===== src/rtl/quad_pkg.sv =====
// Shared types and defaults for the quadcopter drive path: mixer state encoding,
// speed/mix widths, command payload and the default speed limits.
package quad_pkg;

  localparam int unsigned SPEED_W = 16;
  localparam int unsigned MIX_W   = 19;
  localparam int unsigned WD_W    = 24;
  localparam int unsigned NUM_CH  = 4;

  localparam logic [SPEED_W-1:0] DEF_MIN_SPEED      = 16'd2000;
  localparam logic [SPEED_W-1:0] DEF_MAX_SPEED      = 16'd60000;
  localparam logic [SPEED_W-1:0] DEF_FAILSAFE_SPEED = 16'd8000;
  localparam logic [WD_W-1:0]    DEF_TIMEOUT        = 24'd1_000_000;

  typedef logic [SPEED_W-1:0]      speed_t;
  typedef logic signed [MIX_W-1:0] mix_t;

  typedef enum logic [1:0] {
    ST_IDLE,
    ST_SUM,
    ST_CLAMP,
    ST_DISPATCH
  } mix_state_e;

  typedef struct packed {
    speed_t throttle;
    speed_t roll;
    speed_t pitch;
    speed_t yaw;
  } flight_cmd_t;

  // Unsigned speed into the signed mix domain.
  function automatic mix_t zext_speed(input speed_t v);
    return mix_t'({{(MIX_W - SPEED_W){1'b0}}, v});
  endfunction

  // Signed 16-bit correction into the signed mix domain.
  function automatic mix_t sext_corr(input speed_t v);
    return mix_t'({{(MIX_W - SPEED_W){v[SPEED_W-1]}}, v});
  endfunction

  // Saturate a signed mix result into [lo, hi].
  function automatic speed_t clamp_speed(input mix_t m, input speed_t lo, input speed_t hi);
    mix_t lo_m;
    mix_t hi_m;
    lo_m = zext_speed(lo);
    hi_m = zext_speed(hi);
    if (m < lo_m) begin
      return lo;
    end else if (m > hi_m) begin
      return hi;
    end else begin
      return m[SPEED_W-1:0];
    end
  endfunction

endpackage


===== src/rtl/mixer_channel_tx.sv =====
// One motor channel: pending speed register plus the busy / speed_oe load handshake
// towards its pwm instance.
module mixer_channel_tx
  import quad_pkg::*;
(
  input  logic   clk,
  input  logic   rst_n,
  input  logic   load,
  input  speed_t load_val,
  input  logic   dispatch_en,
  input  logic   busy,
  output logic   pending,
  output speed_t speed,
  output logic   speed_oe
);

  speed_t val_q;
  speed_t speed_q;
  logic   pending_q;

  // Strobe is gated by the same-cycle busy so a busy pwm never sees a load.
  assign speed_oe = dispatch_en & pending_q & ~busy;
  assign speed    = speed_oe ? val_q : speed_q;
  assign pending  = pending_q;

  // Comes out of reset pending at zero so the motors are pushed to stop.
  always_ff @(posedge clk or negedge rst_n) begin
    if (!rst_n) begin
      pending_q <= 1'b1;
      val_q     <= '0;
      speed_q   <= '0;
    end else begin
      if (speed_oe) begin
        speed_q <= val_q;
      end
      if (load) begin
        val_q     <= load_val;
        pending_q <= 1'b1;
      end else if (speed_oe) begin
        pending_q <= 1'b0;
      end
    end
  end

endmodule


===== src/rtl/motor_mixer.sv =====
// X-frame motor mixer: accepts flight commands, mixes and clamps four motor speeds,
// and dispatches them to the pwm channels with arming and command-loss failsafe.
module motor_mixer
  import quad_pkg::*;
#(
  parameter logic [SPEED_W-1:0] MIN_SPEED      = DEF_MIN_SPEED,
  parameter logic [SPEED_W-1:0] MAX_SPEED      = DEF_MAX_SPEED,
  parameter logic [SPEED_W-1:0] FAILSAFE_SPEED = DEF_FAILSAFE_SPEED,
  parameter logic [WD_W-1:0]    TIMEOUT        = DEF_TIMEOUT
) (
  input  logic               clk,
  input  logic               rst_n,
  input  logic               arm,
  input  logic               cmd_valid,
  output logic               cmd_ready,
  input  logic [SPEED_W-1:0] throttle,
  input  logic [SPEED_W-1:0] roll,
  input  logic [SPEED_W-1:0] pitch,
  input  logic [SPEED_W-1:0] yaw,
  input  logic [NUM_CH-1:0]  busy,
  output logic [SPEED_W-1:0] speed0,
  output logic [SPEED_W-1:0] speed1,
  output logic [SPEED_W-1:0] speed2,
  output logic [SPEED_W-1:0] speed3,
  output logic [NUM_CH-1:0]  speed_oe,
  output logic               failsafe
);

  localparam logic [WD_W-1:0] WD_LAST = TIMEOUT - WD_W'(1);

  mix_state_e  state_q, state_d;
  flight_cmd_t cmd_q;
  mix_t        mix_q [NUM_CH];
  logic [WD_W-1:0] wd_q;
  logic        arm_q;
  logic        failsafe_q;
  logic        zero_pend_q;

  logic        accept;
  logic        fs_trig;
  logic        disarm_load;
  logic        load;
  speed_t      load_val [NUM_CH];
  logic [NUM_CH-1:0] pending;
  logic [NUM_CH-1:0] pend_left;
  logic        disarm_evt;
  logic        dispatch_en;
  speed_t      ch_speed [NUM_CH];

  mix_t t_x, r_x, p_x, y_x;

  assign disarm_evt  = arm_q & ~arm;
  assign dispatch_en = (state_q == ST_DISPATCH);
  assign pend_left   = pending & ~speed_oe;
  assign cmd_ready   = (state_q == ST_IDLE) & arm & ~(|pending);
  assign failsafe    = failsafe_q;

  assign t_x = zext_speed(cmd_q.throttle);
  assign r_x = sext_corr(cmd_q.roll);
  assign p_x = sext_corr(cmd_q.pitch);
  assign y_x = sext_corr(cmd_q.yaw);

  // Next-state and channel load control; a fresh disarm overrides everything.
  always_comb begin
    state_d     = state_q;
    accept      = 1'b0;
    fs_trig     = 1'b0;
    disarm_load = 1'b0;
    load        = 1'b0;
    for (int i = 0; i < int'(NUM_CH); i++) begin
      load_val[i] = '0;
    end

    if (disarm_evt && !zero_pend_q) begin
      disarm_load = 1'b1;
      load        = 1'b1;
      state_d     = ST_DISPATCH;
    end else begin
      case (state_q)
        ST_IDLE: begin
          if (|pending) begin
            state_d = ST_DISPATCH;
          end else if (cmd_valid && cmd_ready) begin
            accept  = 1'b1;
            state_d = ST_SUM;
          end else if (arm && (wd_q == WD_LAST) && !failsafe_q) begin
            fs_trig = 1'b1;
            load    = 1'b1;
            for (int i = 0; i < int'(NUM_CH); i++) begin
              load_val[i] = FAILSAFE_SPEED;
            end
            state_d = ST_DISPATCH;
          end
        end
        ST_SUM: begin
          state_d = ST_CLAMP;
        end
        ST_CLAMP: begin
          load = 1'b1;
          for (int i = 0; i < int'(NUM_CH); i++) begin
            load_val[i] = clamp_speed(mix_q[i], MIN_SPEED, MAX_SPEED);
          end
          state_d = ST_DISPATCH;
        end
        ST_DISPATCH: begin
          if (pend_left == '0) begin
            state_d = ST_IDLE;
          end
        end
        default: begin
          state_d = ST_IDLE;
        end
      endcase
    end
  end

  always_ff @(posedge clk or negedge rst_n) begin
    if (!rst_n) begin
      state_q     <= ST_IDLE;
      arm_q       <= 1'b0;
      cmd_q       <= '0;
      wd_q        <= '0;
      failsafe_q  <= 1'b0;
      zero_pend_q <= 1'b0;
      for (int i = 0; i < int'(NUM_CH); i++) begin
        mix_q[i] <= '0;
      end
    end else begin
      state_q <= state_d;
      arm_q   <= arm;

      if (accept) begin
        cmd_q <= {throttle, roll, pitch, yaw};
      end

      // X-frame mix: motors 0/1 front, 1/2 right-side roll, 1/3 positive yaw.
      if (state_q == ST_SUM) begin
        mix_q[0] <= t_x + p_x - r_x - y_x;
        mix_q[1] <= t_x + p_x + r_x + y_x;
        mix_q[2] <= t_x - p_x + r_x - y_x;
        mix_q[3] <= t_x - p_x - r_x + y_x;
      end

      // Watchdog saturates at its last count; the failsafe flag blocks reloads.
      if (!arm || accept) begin
        wd_q <= '0;
      end else if ((state_q == ST_IDLE) && (wd_q != WD_LAST)) begin
        wd_q <= wd_q + WD_W'(1);
      end

      if (!arm || accept) begin
        failsafe_q <= 1'b0;
      end else if (fs_trig) begin
        failsafe_q <= 1'b1;
      end

      if (disarm_load) begin
        zero_pend_q <= 1'b1;
      end else if (state_d == ST_IDLE) begin
        zero_pend_q <= 1'b0;
      end
    end
  end

  for (genvar i = 0; i < int'(NUM_CH); i++) begin : g_ch
    mixer_channel_tx u_ch (
      .clk         (clk),
      .rst_n       (rst_n),
      .load        (load),
      .load_val    (load_val[i]),
      .dispatch_en (dispatch_en),
      .busy        (busy[i]),
      .pending     (pending[i]),
      .speed       (ch_speed[i]),
      .speed_oe    (speed_oe[i])
    );
  end

  assign speed0 = ch_speed[0];
  assign speed1 = ch_speed[1];
  assign speed2 = ch_speed[2];
  assign speed3 = ch_speed[3];

endmodule


===== config.mk =====
export PLATFORM = asap7
export DESIGN_NAME = motor_mixer
export DESIGN_NICKNAME = d
export VERILOG_FILES = /design/src/rtl/quad_pkg.sv /design/src/rtl/mixer_channel_tx.sv /design/src/rtl/motor_mixer.sv
export SDC_FILE = /design/constraint.sdc
export NUM_CORES = 1
export LEC_CHECK = 0
export BUFFER_PORTS_ARGS = -buffer_cell BUFx2_ASAP7_75t_R
export CAP_MARGIN = 20
export CORE_UTILIZATION = 45
export CORNER = WC
export DETAILED_ROUTE_END_ITERATION = 10
export PLACE_DENSITY = 0.72
export SYNTH_ARGS = -nofsm -noshare
export SYNTH_HDL_FRONTEND = slang
export SYNTH_SLANG_ARGS = --single-unit

===== constraint.sdc =====
# times in ps, capacitances in fF
create_clock -name clk -period 1200 [get_ports clk]
set_clock_uncertainty 20 [all_clocks]
set_input_delay 240 -clock clk [delete_from_list [all_inputs] [get_ports clk]]
set_output_delay 240 -clock clk [all_outputs]
set_load 2 [all_outputs]

==> results.yml, run 1 <==
outcome:
  run_status: "complete, no violations"
yosys:
  synth.yosys.seq_area_share_pct: 39.5
  ff_latch_count_synth: 298
  avgSynthCellArea_um2: 0.149
  postSynthCellCount: 1914
  ys_top_cells_by_area: "DFFASRHQNx1_ASAP7_75t_R, FAx1_ASAP7_75t_R, AO21x1_ASAP7_75t_R"
  synth_cell_types: 41
  synth_top_flop_cell: "DFFASRHQNx1_ASAP7_75t_R"
  yosys_warnings: 1
  synth_top_area_share_pct: 39.5
  netlist.top_cell.by_area: "DFFASRHQNx1_ASAP7_75t_R"
  synth.cell_area_um2: 286
  asyncSetResetFlopFracSynth_pct: 100
die:
  die_area_um2: 741
  initial_utilization_pct: 45.3
  rows: 93
  core_region_area_um2: 632
  io-pin-count: 142
  die_y_um: 27.2
  chipWidth_um: 27.2
clocking:
  clock_sink_count: 298
  number_of_buffers_inserted_during_clock_tree_synthesis: 19
  cts_hold_buf: 0
  cts_max_path_buffers: 3
  clk-insertion-delay-late_ps: 132
  tritoncts: "done"
  clkTransAtPathRegs_ps: 24
  clock_root_buffer: "BUFx8_ASAP7_75t_R"
  clock_tree.htree_level_count: 1
timing:
  slew_viol_final: 0
  whs_ps: 60.4
  timing.final.setup_violations: 0
  rsz0062_at_grt: "true"
  worst_slew_pin_slew_ps: 276
  hold_violations: 0
  final.min_clock_period_ps: 1183
  max_clock_freq_mhz: 845
  final.period_utilization_pct: 98.6
  max-slew-margin-rel_pct: 13.8
global_route:
  first_pass_grt_wire_length_mm: 9.20
  via_count_of_the_first_global_routing_pass: 17200
  grt_overflow_total: 0
  groute.usage.overall_pct: 9.46
  grt_start_max_net_pins: 85
power_and_ir_drop:
  max-vdd-ir-drop_uv: 1650
  share_seq_of_total_power_pct: 27.9
  power.share.clock_pct: 12.9
  swShare_pct: 39.7
  leakage_nw: 3620
  power.share.combinational_pct: 59.2
  total_power_mw: 1.38
  internal_dissipation_uw: 832
  net_switching_power_of_the_design_uw: 549
  pwr_density_cell_nw_per_um2: 4290
place:
  finalWeightedCongestion: 0.577
  dpl-instance-area_um2: 313
  port-buffer-count: 141
  dp_hpwl_mm: 4.70
detailed_routing:
  antenna_violating_nets_post_route: 0
  num_vias: 19400
  drt_first_pass_iters: 4
  detail_route.vias_per_cell: 7.50
  detail_route.drc_violations: 0
  detail_route.wirelength_mm: 5.90
  detail_route.wl_per_cell_um: 2.28
  drtIter0Drc: 616
layout:
  antenna_cells_inserted: 0
  drive_gt1_share_pct: 34.1
  areaGrowthSynthToFinish_pct: 12.8
  mostFrequentLayoutCells: "DFFASRHQNx1_ASAP7_75t_R, TIEHIx1_ASAP7_75t_R, BUFx2_ASAP7_75t_R"
  fin_util_pct: 51.1
  final_area_um2: 323
  finish.net_count: 2497
critical_path:
  path_max_fanout: 6
  setup.worst_path.end_class: "register"
  required_ps: 1266
  path_class: "register to register"
  worst_ep_arrival_time_ps: 1250
  critical_path.startpoint_type: "register"
run:
  maxCapViolations: 0
hold_path:
  hp-class: "register to register"
==> metrics by stage <==
step,setup TNS (ps),instances,setup WS (ps)
final,0,2592,16.6
after detailed placement,-178,2536,-54.6
after CTS,0,2577,0.201
after global placement,-69.1,2536,-34.2
after global routing,-15.7,2592,-15.7
after floorplan,-6.01,2211,-6.01
==> critical path: stages (launching register included) <==
cell and delay, ps:
DFFASRHQNx1_ASAP7_75t_R 94, INVx2_ASAP7_75t_R 25, OA211x2_ASAP7_75t_R 49, OA211x2_ASAP7_75t_R 62, OR4x1_ASAP7_75t_R 57, AND3x1_ASAP7_75t_R 34
MAJx2_ASAP7_75t_R 46, MAJx2_ASAP7_75t_R 45, OR2x2_ASAP7_75t_R 40, AO22x1_ASAP7_75t_R 41, XNOR2x2_ASAP7_75t_R 50, FAx1_ASAP7_75t_R 113
BUFx8_ASAP7_75t_R 54, XOR2x2_ASAP7_75t_R 61, NAND2x1_ASAP7_75t_R 21, OR3x1_ASAP7_75t_R 44, AO21x1_ASAP7_75t_R 40, OA211x2_ASAP7_75t_R 56
AO221x1_ASAP7_75t_R 46, OA211x2_ASAP7_75t_R 57, AOI21x1_ASAP7_75t_R 30, NOR3x1_ASAP7_75t_R 27, AOI211x1_ASAP7_75t_R 23
==> power by group through the flow <==
stage	clock network (mW)	registers (mW)	logic [mW]
floorplan	0	0.374	0.684
global placement	0	0.389	0.802
detailed placement	0	0.390	0.810
CTS	0.181	0.386	0.814
global route	0.187	0.392	0.857
finish	0.178	0.387	0.820
==> final timing paths <==
check                               start                    end  slack, ps  depth (start not counted)
worst max-delay path            cmd_q[20]              mix_q[37]         17                         22
worst min-delay path            mix_q[58]  g_ch[0].u_ch.val_q[1]         60                          1
worst max register to register  cmd_q[20]              mix_q[37]         17                         22
worst min register to register  mix_q[58]  g_ch[0].u_ch.val_q[1]         60                          1
max in group asynchronous           rst_n   g_ch[2].u_ch.pending        829                          2
min in group asynchronous           rst_n              cmd_q[60]        104                          1
==> layout make-up <==
type | instances | area [um2]
tie cells | 298 | 13.0
flip-flops and latches | 298 | 113
well taps | 233 | 6.79
multi-input cells | 1369 | 159
clock buffers | 30 | 7.19
repair buffers | 227 | 17.4
fillers | 2999 | 309
inverters | 133 | 5.88
clock inverters | 4 | 0.365
==> Yosys cell counts (2+ instances only) <==
library cell             count
DFFASRHQNx1_ASAP7_75t_R    298
AO21x1_ASAP7_75t_R         174
INVx1_ASAP7_75t_R          133
AND2x2_ASAP7_75t_R         127
BUFx2_ASAP7_75t_R          112
AOI21x1_ASAP7_75t_R         97
NAND2x1_ASAP7_75t_R         94
XNOR2x2_ASAP7_75t_R         93
OA21x2_ASAP7_75t_R          92
FAx1_ASAP7_75t_R            79
AND4x1_ASAP7_75t_R          73
XOR2x2_ASAP7_75t_R          73
MAJx2_ASAP7_75t_R           64
AND3x1_ASAP7_75t_R          54
OAI21x1_ASAP7_75t_R         53
OR3x1_ASAP7_75t_R           51
NOR2x1_ASAP7_75t_R          42
OR2x2_ASAP7_75t_R           41
OAI22x1_ASAP7_75t_R         37
OA211x2_ASAP7_75t_R         29
OR4x1_ASAP7_75t_R           18
AO221x1_ASAP7_75t_R         14
AO22x1_ASAP7_75t_R          10
OA22x2_ASAP7_75t_R          10
NAND3x1_ASAP7_75t_R          6
AO32x1_ASAP7_75t_R           5
AOI22x1_ASAP7_75t_R          5
AOI211x1_ASAP7_75t_R         4
AND5x1_ASAP7_75t_R           3
AO211x2_ASAP7_75t_R          3
NOR3x1_ASAP7_75t_R           3
OR5x1_ASAP7_75t_R            3
XNOR2x1_ASAP7_75t_R          3
AO222x2_ASAP7_75t_R          2
AOI221x1_ASAP7_75t_R         2
OA222x2_ASAP7_75t_R          2
==> logic make-up after synthesis <==
| kind of cell | count (synthesis) | synth area share [%] |
|---|---|---|
| xor+xnor | 169 | 9.49 |
| buf+inv | 246 | 4.92 |
| compound gates | 541 | 21.0 |
| flops | 298 | 39.5 |
| fa+ha+maj | 143 | 8.57 |
| other cells | 1 | 0.0153 |
| simple gates | 516 | 16.6 |
==> timing repair <==
action | in CTS | in global routing
resized for setup | 0 | 6
setup buffers | 7 | 15
pin swaps | 4 | 6
endpoints found under the setup margin | 8 | 11
==> state kept, by name (all words and copies together) (netlist names) <==
register / cells
cmd_q: 64
mix_q: 73
g_ch.u_ch.pending: 4
g_ch.u_ch.speed_q: 64
state_q: 2
failsafe: 1
arm_q: 1
zero_pend_q: 1
wd_q: 24
g_ch.u_ch.val_q: 64
==> per-layer routing <==
layer	GRT usage, %	routed length, um
M3	18.3	2810
M2	25.4	2380
M7	0	0
M5	1.03	87
M4	1.78	623
M6	0	0
No activity file was read; power rests on OpenSTA's default activity.
==> run 2, diff against run 1 <==
--- a/config.mk
+++ b/config.mk
@@ -7,10 +7,10 @@
 export LEC_CHECK = 0
 export BUFFER_PORTS_ARGS = -buffer_cell BUFx2_ASAP7_75t_R
 export CAP_MARGIN = 20
-export CORE_UTILIZATION = 45
+export CORE_UTILIZATION = 55
 export CORNER = WC
 export DETAILED_ROUTE_END_ITERATION = 10
-export PLACE_DENSITY = 0.72
+export PLACE_DENSITY = 0.83
 export SYNTH_ARGS = -nofsm -noshare
 export SYNTH_HDL_FRONTEND = slang
 export SYNTH_SLANG_ARGS = --single-unit
==> run 2 against run 1 <==
- die area shrank 17%
- core utilization rose by 11 points
- non-clock buffer count unchanged
- design area is 0.80% lower
==> results.yml, run 2 (synthesis gave the netlist of run 1 again) <==
critical_path:
  path_max_fanout: 3
  cp.buffers_inverters: 2
  path_class: "register to register"
  critPathSlowestCell: "FAx1_ASAP7_75t_R"
  worst_path_dominant_cell_family: "compound AO/OA/AOI/OAI gates"
  crit-reg2reg-capture: "mix_q[37]"
  length_in_cells_of_the_worst_reg_to_reg_path: 22
  worst_ep_arrival_time_ps: 1235
  critical_path.startpoint_type: "register"
  r2r_setup_slack_ps: 30
  setup.worst_path.end_class: "register"
  crit_path_frequent_cell: "OA211x2_ASAP7_75t_R"
  slowest_delay_ps: 129
  required_ps: 1265
  reg2reg_from: "cmd_q[16]"
  crit_chain: "INVx1, NAND2x1, FAx1, MAJx2, MAJx2, OR5x1, OA211x2, NOR2x1, NOR2x1, XNOR2x2, FAx1, BUFx3, XNOR2x2, NAND2x1, OR3x1, AO21x1, OA211x2, AO221x1, OA211x2, AOI21x1, NOR3x1, AOI211x1"
power_and_ir_drop:
  pwr_density_cell_nw_per_um2: 4310
  leakage_nw: 3600
  max-vdd-ir-drop_uv: 1700
  total_power_mw: 1.38
timing:
  max_clock_freq_mhz: 855
  final.min_clock_period_ps: 1170
  slew_viol_final: 0
  max-slew-margin-rel_pct: 13.4
  tns_ps: 0
  hold_violations: 0
  worst_slew_pin_slew_ps: 277
  final.period_utilization_pct: 97.5
  timing.final.setup_violations: 0
  rsz0062_at_grt: "true"
detailed_routing:
  num_vias: 19600
  drtIter0Drc: 580
  detail_route.drc_violations: 0
  detail_route.wirelength_mm: 5.87
  detail_route.vias_per_cell: 7.78
  detail_route.wl_per_cell_um: 2.32
  antenna_violating_nets_post_route: 0
  drt_first_pass_iters: 6
place:
  dpl-instance-area_um2: 311
  dpl.cell_count: 2468
  finalWeightedCongestion: 0.580
  dp_hpwl_mm: 4.65
  port-buffer-count: 141
die:
  die_y_um: 24.8
  core_region_area_um2: 516
  io-pin-count: 142
  die_area_um2: 615
  rows: 84
  chipWidth_um: 24.8
  initial_utilization_pct: 55.5
layout:
  antenna_cells_inserted: 0
  sequential_cell_area_um2: 113
  finish.net_count: 2496
  footprint_of_the_multi_input_gates_um2: 159
  layoutNonFillerInstCount: 2524
  mostFrequentLayoutCells: "DFFASRHQNx1_ASAP7_75t_R, TIEHIx1_ASAP7_75t_R, BUFx2_ASAP7_75t_R"
  fin_util_pct: 62.1
  registers.top_by_ff_count: "mix_q"
  final.fill_count: 2443
  final_area_um2: 320
  drive_gt1_share_pct: 33.9
  largest_register_ff_count: 73
  areaGrowthSynthToFinish_pct: 11.9
hold_path:
  min_path_cells: 1
  worstHoldStart: "mix_q[1]"
  worstHoldEndpoint: "g_ch[3].u_ch.val_q[1]"
  hp-class: "register to register"
run:
  maxCapViolations: 0
clocking:
  cts_hold_buf: 0
  clock_tree.htree_level_count: 1
  clk-insertion-delay-late_ps: 131
  clock_root_buffer: "BUFx8_ASAP7_75t_R"
  number_of_buffers_inserted_during_clock_tree_synthesis: 18
  clkTransAtPathRegs_ps: 24
  clock_sink_count: 298
  tritoncts: "done"
  cts_max_path_buffers: 3
global_route:
  grt_start_max_net_pins: 91
  groute.usage.overall_pct: 11.4
  via_count_of_the_first_global_routing_pass: 17600
  grt_overflow_total: 0
  first_pass_grt_wire_length_mm: 9.30
outcome:
  run_status: "complete, no violations"
==> run 2: power by group <==
group / internal [mW] / switching, mW
clock network: 0.0892 / 0.0806
registers: 0.317 / 0.0699
logic: 0.415 / 0.403
==> run 2: metal layers <==
layer | vias to the layer above | share of wire, % | global-route usage, % | wire length, um
M1 | 6950 | - | - | -
M2 | 11100 | 35 | 28.7 | 2030
M3 | 1483 | 50 | 23.3 | 2960
M4 | 96 | 13 | 2.51 | 775
M5 | 2 | 1.8 | 1.23 | 103
M6 | 0 | 0 | 0 | 0
M7 | - | 0 | 0 | 0
==> run 2: worst max-delay path by stage <==
stage,from,endpoint,slack [ps],depth (start not counted)
after detailed placement,cmd_q[50],mix_q[37],-30,21
final,cmd_q[16],mix_q[37],30,22
after floorplan,cmd_q[48],mix_q[56],-6,21
after CTS,cmd_q[16],mix_q[18],3,21
after global routing,cmd_q[50],mix_q[37],-10,22
after global placement,cmd_q[16],mix_q[36],-8,20
==> run 2: repair_timing <==
item                       in CTS  in global routing
setup buffers                   9                 14
resized for setup               0                  0
setup endpoints to repair       5                 10
hold endpoints to repair        0                  0
gates cloned                    0                  0
pin swaps                       4                  8
==> run 2: area by class of cell <==
| type | count | share of cell area [%] |
|---|---|---|
| flip-flops and latches | 298 | 35.3 |
| repair buffers | 227 | 5.36 |
| clock buffers | 26 | 2.00 |
| inverters | 133 | 1.82 |
| well taps | 168 | 1.53 |
| tie cells | 298 | 4.07 |
| clock inverters | 5 | 0.241 |
| multi-input cells | 1369 | 49.7 |
==> run 2: worst reg2reg max path, stage delays in order (launching register included) <==
cell,delay [ps]
DFFASRHQNx1_ASAP7_75t_R,96
INVx1_ASAP7_75t_R,27
NAND2x1_ASAP7_75t_R,32
FAx1_ASAP7_75t_R,46
MAJx2_ASAP7_75t_R,54
MAJx2_ASAP7_75t_R,45
OR5x1_ASAP7_75t_R,73
OA211x2_ASAP7_75t_R,61
NOR2x1_ASAP7_75t_R,22
NOR2x1_ASAP7_75t_R,23
XNOR2x2_ASAP7_75t_R,52
FAx1_ASAP7_75t_R,130
BUFx3_ASAP7_75t_R,55
XNOR2x2_ASAP7_75t_R,49
NAND2x1_ASAP7_75t_R,18
OR3x1_ASAP7_75t_R,45
AO21x1_ASAP7_75t_R,40
OA211x2_ASAP7_75t_R,55
AO221x1_ASAP7_75t_R,47
OA211x2_ASAP7_75t_R,57
AOI21x1_ASAP7_75t_R,31
NOR3x1_ASAP7_75t_R,29
AOI211x1_ASAP7_75t_R,24
==> run 2: stage by stage <==
step | worst slack (ps) | hold WS, ps
6_report | 29.8 | 65.9
5_1_grt | -9.64 | 68.1
4_1_cts | 3.10 | 67.2
3_5_place_dp | -30.5 | 67.6
3_3_place_gp | -8.16 | 66.0
2_1_floorplan | -6.01 | 63.2
==> run 3, diff against run 2 <==
--- a/config.mk
+++ b/config.mk
@@ -7,10 +7,10 @@
 export LEC_CHECK = 0
 export BUFFER_PORTS_ARGS = -buffer_cell BUFx2_ASAP7_75t_R
 export CAP_MARGIN = 20
-export CORE_UTILIZATION = 55
+export CORE_UTILIZATION = 40
 export CORNER = WC
 export DETAILED_ROUTE_END_ITERATION = 10
-export PLACE_DENSITY = 0.83
+export PLACE_DENSITY = 0.66
 export SYNTH_ARGS = -nofsm -noshare
 export SYNTH_HDL_FRONTEND = slang
 export SYNTH_SLANG_ARGS = --single-unit
==> run 3 against run 2 <==
- cell count up 3.3%
- worst hold slack worse by 0.28 ps
- clock power up 7%
- routed wire length up 4.5%
- critical endpoint unchanged
==> results.yml, run 3 (synthesis gave the netlist of run 1 again) <==
clocking:
  tritoncts: "done"
  number_of_buffers_inserted_during_clock_tree_synthesis: 19
  clkTransAtPathRegs_ps: 23
  clock_sink_count: 298
  clock_root_buffer: "BUFx8_ASAP7_75t_R"
  clk-insertion-delay-late_ps: 129
  cts_max_path_buffers: 3
  clock_tree.htree_level_count: 1
timing:
  timing.final.setup_violations: 0
  slew_viol_final: 0
  rsz0062_at_grt: "true"
  hold_violations: 0
  whs_ps: 65.7
  finalWorstSetupSlack_ps: 21.2
  tns_ps: 0
  max-slew-margin-rel_pct: 13.8
  max_clock_freq_mhz: 848
  final.period_utilization_pct: 98.2
  final.min_clock_period_ps: 1179
  worst_slew_pin_slew_ps: 276
global_route:
  groute.usage.overall_pct: 8.75
  via_count_of_the_first_global_routing_pass: 17100
  grt_overflow_total: 0
  grt_start_max_net_pins: 80
  first_pass_grt_wire_length_mm: 9.50
critical_path:
  setup.worst_path.end_class: "register"
  path_max_fanout: 9
  critical_path.startpoint_type: "register"
  required_ps: 1264
  path_class: "register to register"
  worst_ep_arrival_time_ps: 1243
detailed_routing:
  drt_first_pass_iters: 4
  detail_route.vias_per_cell: 7.47
  antenna_violating_nets_post_route: 0
  detail_route.wirelength_mm: 6.13
  num_vias: 19500
  detail_route.wl_per_cell_um: 2.35
  drtIter0Drc: 473
  detail_route.drc_violations: 0
layout:
  areaGrowthSynthToFinish_pct: 13.1
  drive_gt1_share_pct: 34.1
  fin_util_pct: 45.8
  finish.net_count: 2500
  antenna_cells_inserted: 0
  largest_register_ff_count: 73
  layoutNonFillerInstCount: 2607
  mostFrequentLayoutCells: "DFFASRHQNx1_ASAP7_75t_R, TIEHIx1_ASAP7_75t_R, BUFx2_ASAP7_75t_R"
  final_area_um2: 324
  registers.top_by_ff_count: "mix_q"
power_and_ir_drop:
  power.share.clock_pct: 13.1
  net_switching_power_of_the_design_uw: 556
  max-vdd-ir-drop_uv: 2160
  pwr_density_cell_nw_per_um2: 4300
  internal_dissipation_uw: 830
  swShare_pct: 40.0
  share_seq_of_total_power_pct: 27.8
  leakage_nw: 3630
  power.share.combinational_pct: 59.1
  total_power_mw: 1.39
die:
  initial_utilization_pct: 40.5
  chipWidth_um: 28.7
  die_y_um: 28.7
  die_area_um2: 826
  rows: 98
  core_region_area_um2: 706
  io-pin-count: 142
run:
  maxCapViolations: 0
place:
  dpl.cell_count: 2556
  dp_hpwl_mm: 4.86
  dpl-instance-area_um2: 314
  port-buffer-count: 141
  post-place-ws_ps: -59.3
  finalWeightedCongestion: 0.567
outcome:
  run_status: "complete, no violations"
hold_path:
  hp-class: "register to register"
[run 3: cell count changes in the layout (fill, tap and decap cells not counted), sizes merged]
| cell | before | now |
|---|---|---|
| INV | 137 | 138 |
| BUF | 253 | 256 |
| CKINVDC | 1 | 2 |
[run 3: power by group through the flow]
stage / clock network [mW] / logic [mW] / registers (mW)
after detailed placement: 0 / 0.816 / 0.391
final: 0.182 / 0.822 / 0.387
after global routing: 0.191 / 0.861 / 0.392
after global placement: 0 / 0.807 / 0.389
after floorplan: 0 / 0.684 / 0.374
after CTS: 0.184 / 0.819 / 0.386
[run 3: path summary, 6_finish.rpt]
kind,startpoint,end,slack [ps],cells after the start
max reg2reg,cmd_q[50],mix_q[37],21,21
max in group asynchronous,rst_n,g_ch[2].u_ch.pending,783,2
min reg2reg,g_ch[3].u_ch.val_q[1],g_ch[3].u_ch.speed_q[1],66,1
min,g_ch[3].u_ch.val_q[1],g_ch[3].u_ch.speed_q[1],66,1
max,cmd_q[50],mix_q[37],21,21
min in group asynchronous,rst_n,cmd_q[60],107,1
[run 3: layout make-up]
| type | instances | area (um2) |
|---|---|---|
| tie | 298 | 13.0 |
| multi-input combinational | 1369 | 159 |
| fill | 3403 | 382 |
| clock buffer | 26 | 6.90 |
| tap | 246 | 7.17 |
| timing repair buffer | 230 | 17.5 |
| clock inverter | 7 | 1.15 |
| sequential | 298 | 113 |
| inverter | 133 | 5.85 |
[run 3: timing repair]
| action | in CTS | in global routing |
|---|---|---|
| resized for setup | 0 | 2 |
| setup endpoints to repair | 11 | 11 |
| hold buffers | 0 | 0 |
| setup buffers | 7 | 11 |
| cloned | 0 | 0 |
| pin swaps | 5 | 5 |
[run 3: critical path, cell delays in order, from the launching register on]
cell	delay, ps
DFFASRHQNx1_ASAP7_75t_R	105
OA211x2_ASAP7_75t_R	66
OA211x2_ASAP7_75t_R	62
OR4x1_ASAP7_75t_R	57
AND3x1_ASAP7_75t_R	33
MAJx2_ASAP7_75t_R	46
MAJx2_ASAP7_75t_R	45
OR2x2_ASAP7_75t_R	41
AO22x1_ASAP7_75t_R	43
XNOR2x2_ASAP7_75t_R	52
FAx1_ASAP7_75t_R	107
BUFx6f_ASAP7_75t_R	47
XOR2x2_ASAP7_75t_R	61
NAND2x1_ASAP7_75t_R	20
OR3x1_ASAP7_75t_R	44
AO21x1_ASAP7_75t_R	40
OA211x2_ASAP7_75t_R	56
AO221x1_ASAP7_75t_R	47
OA211x2_ASAP7_75t_R	57
AOI21x1_ASAP7_75t_R	31
NOR3x1_ASAP7_75t_R	29
AOI211x1_ASAP7_75t_R	24
[run 3: per-layer routing]
| metal | global-route usage [%] | wire length (um) |
|---|---|---|
| M2 | 23.7 | 2580 |
| M3 | 16.6 | 2880 |
| M4 | 1.89 | 602 |
| M5 | 0.857 | 69 |
| M6 | 0 | 0 |
| M7 | 0 | 0 |
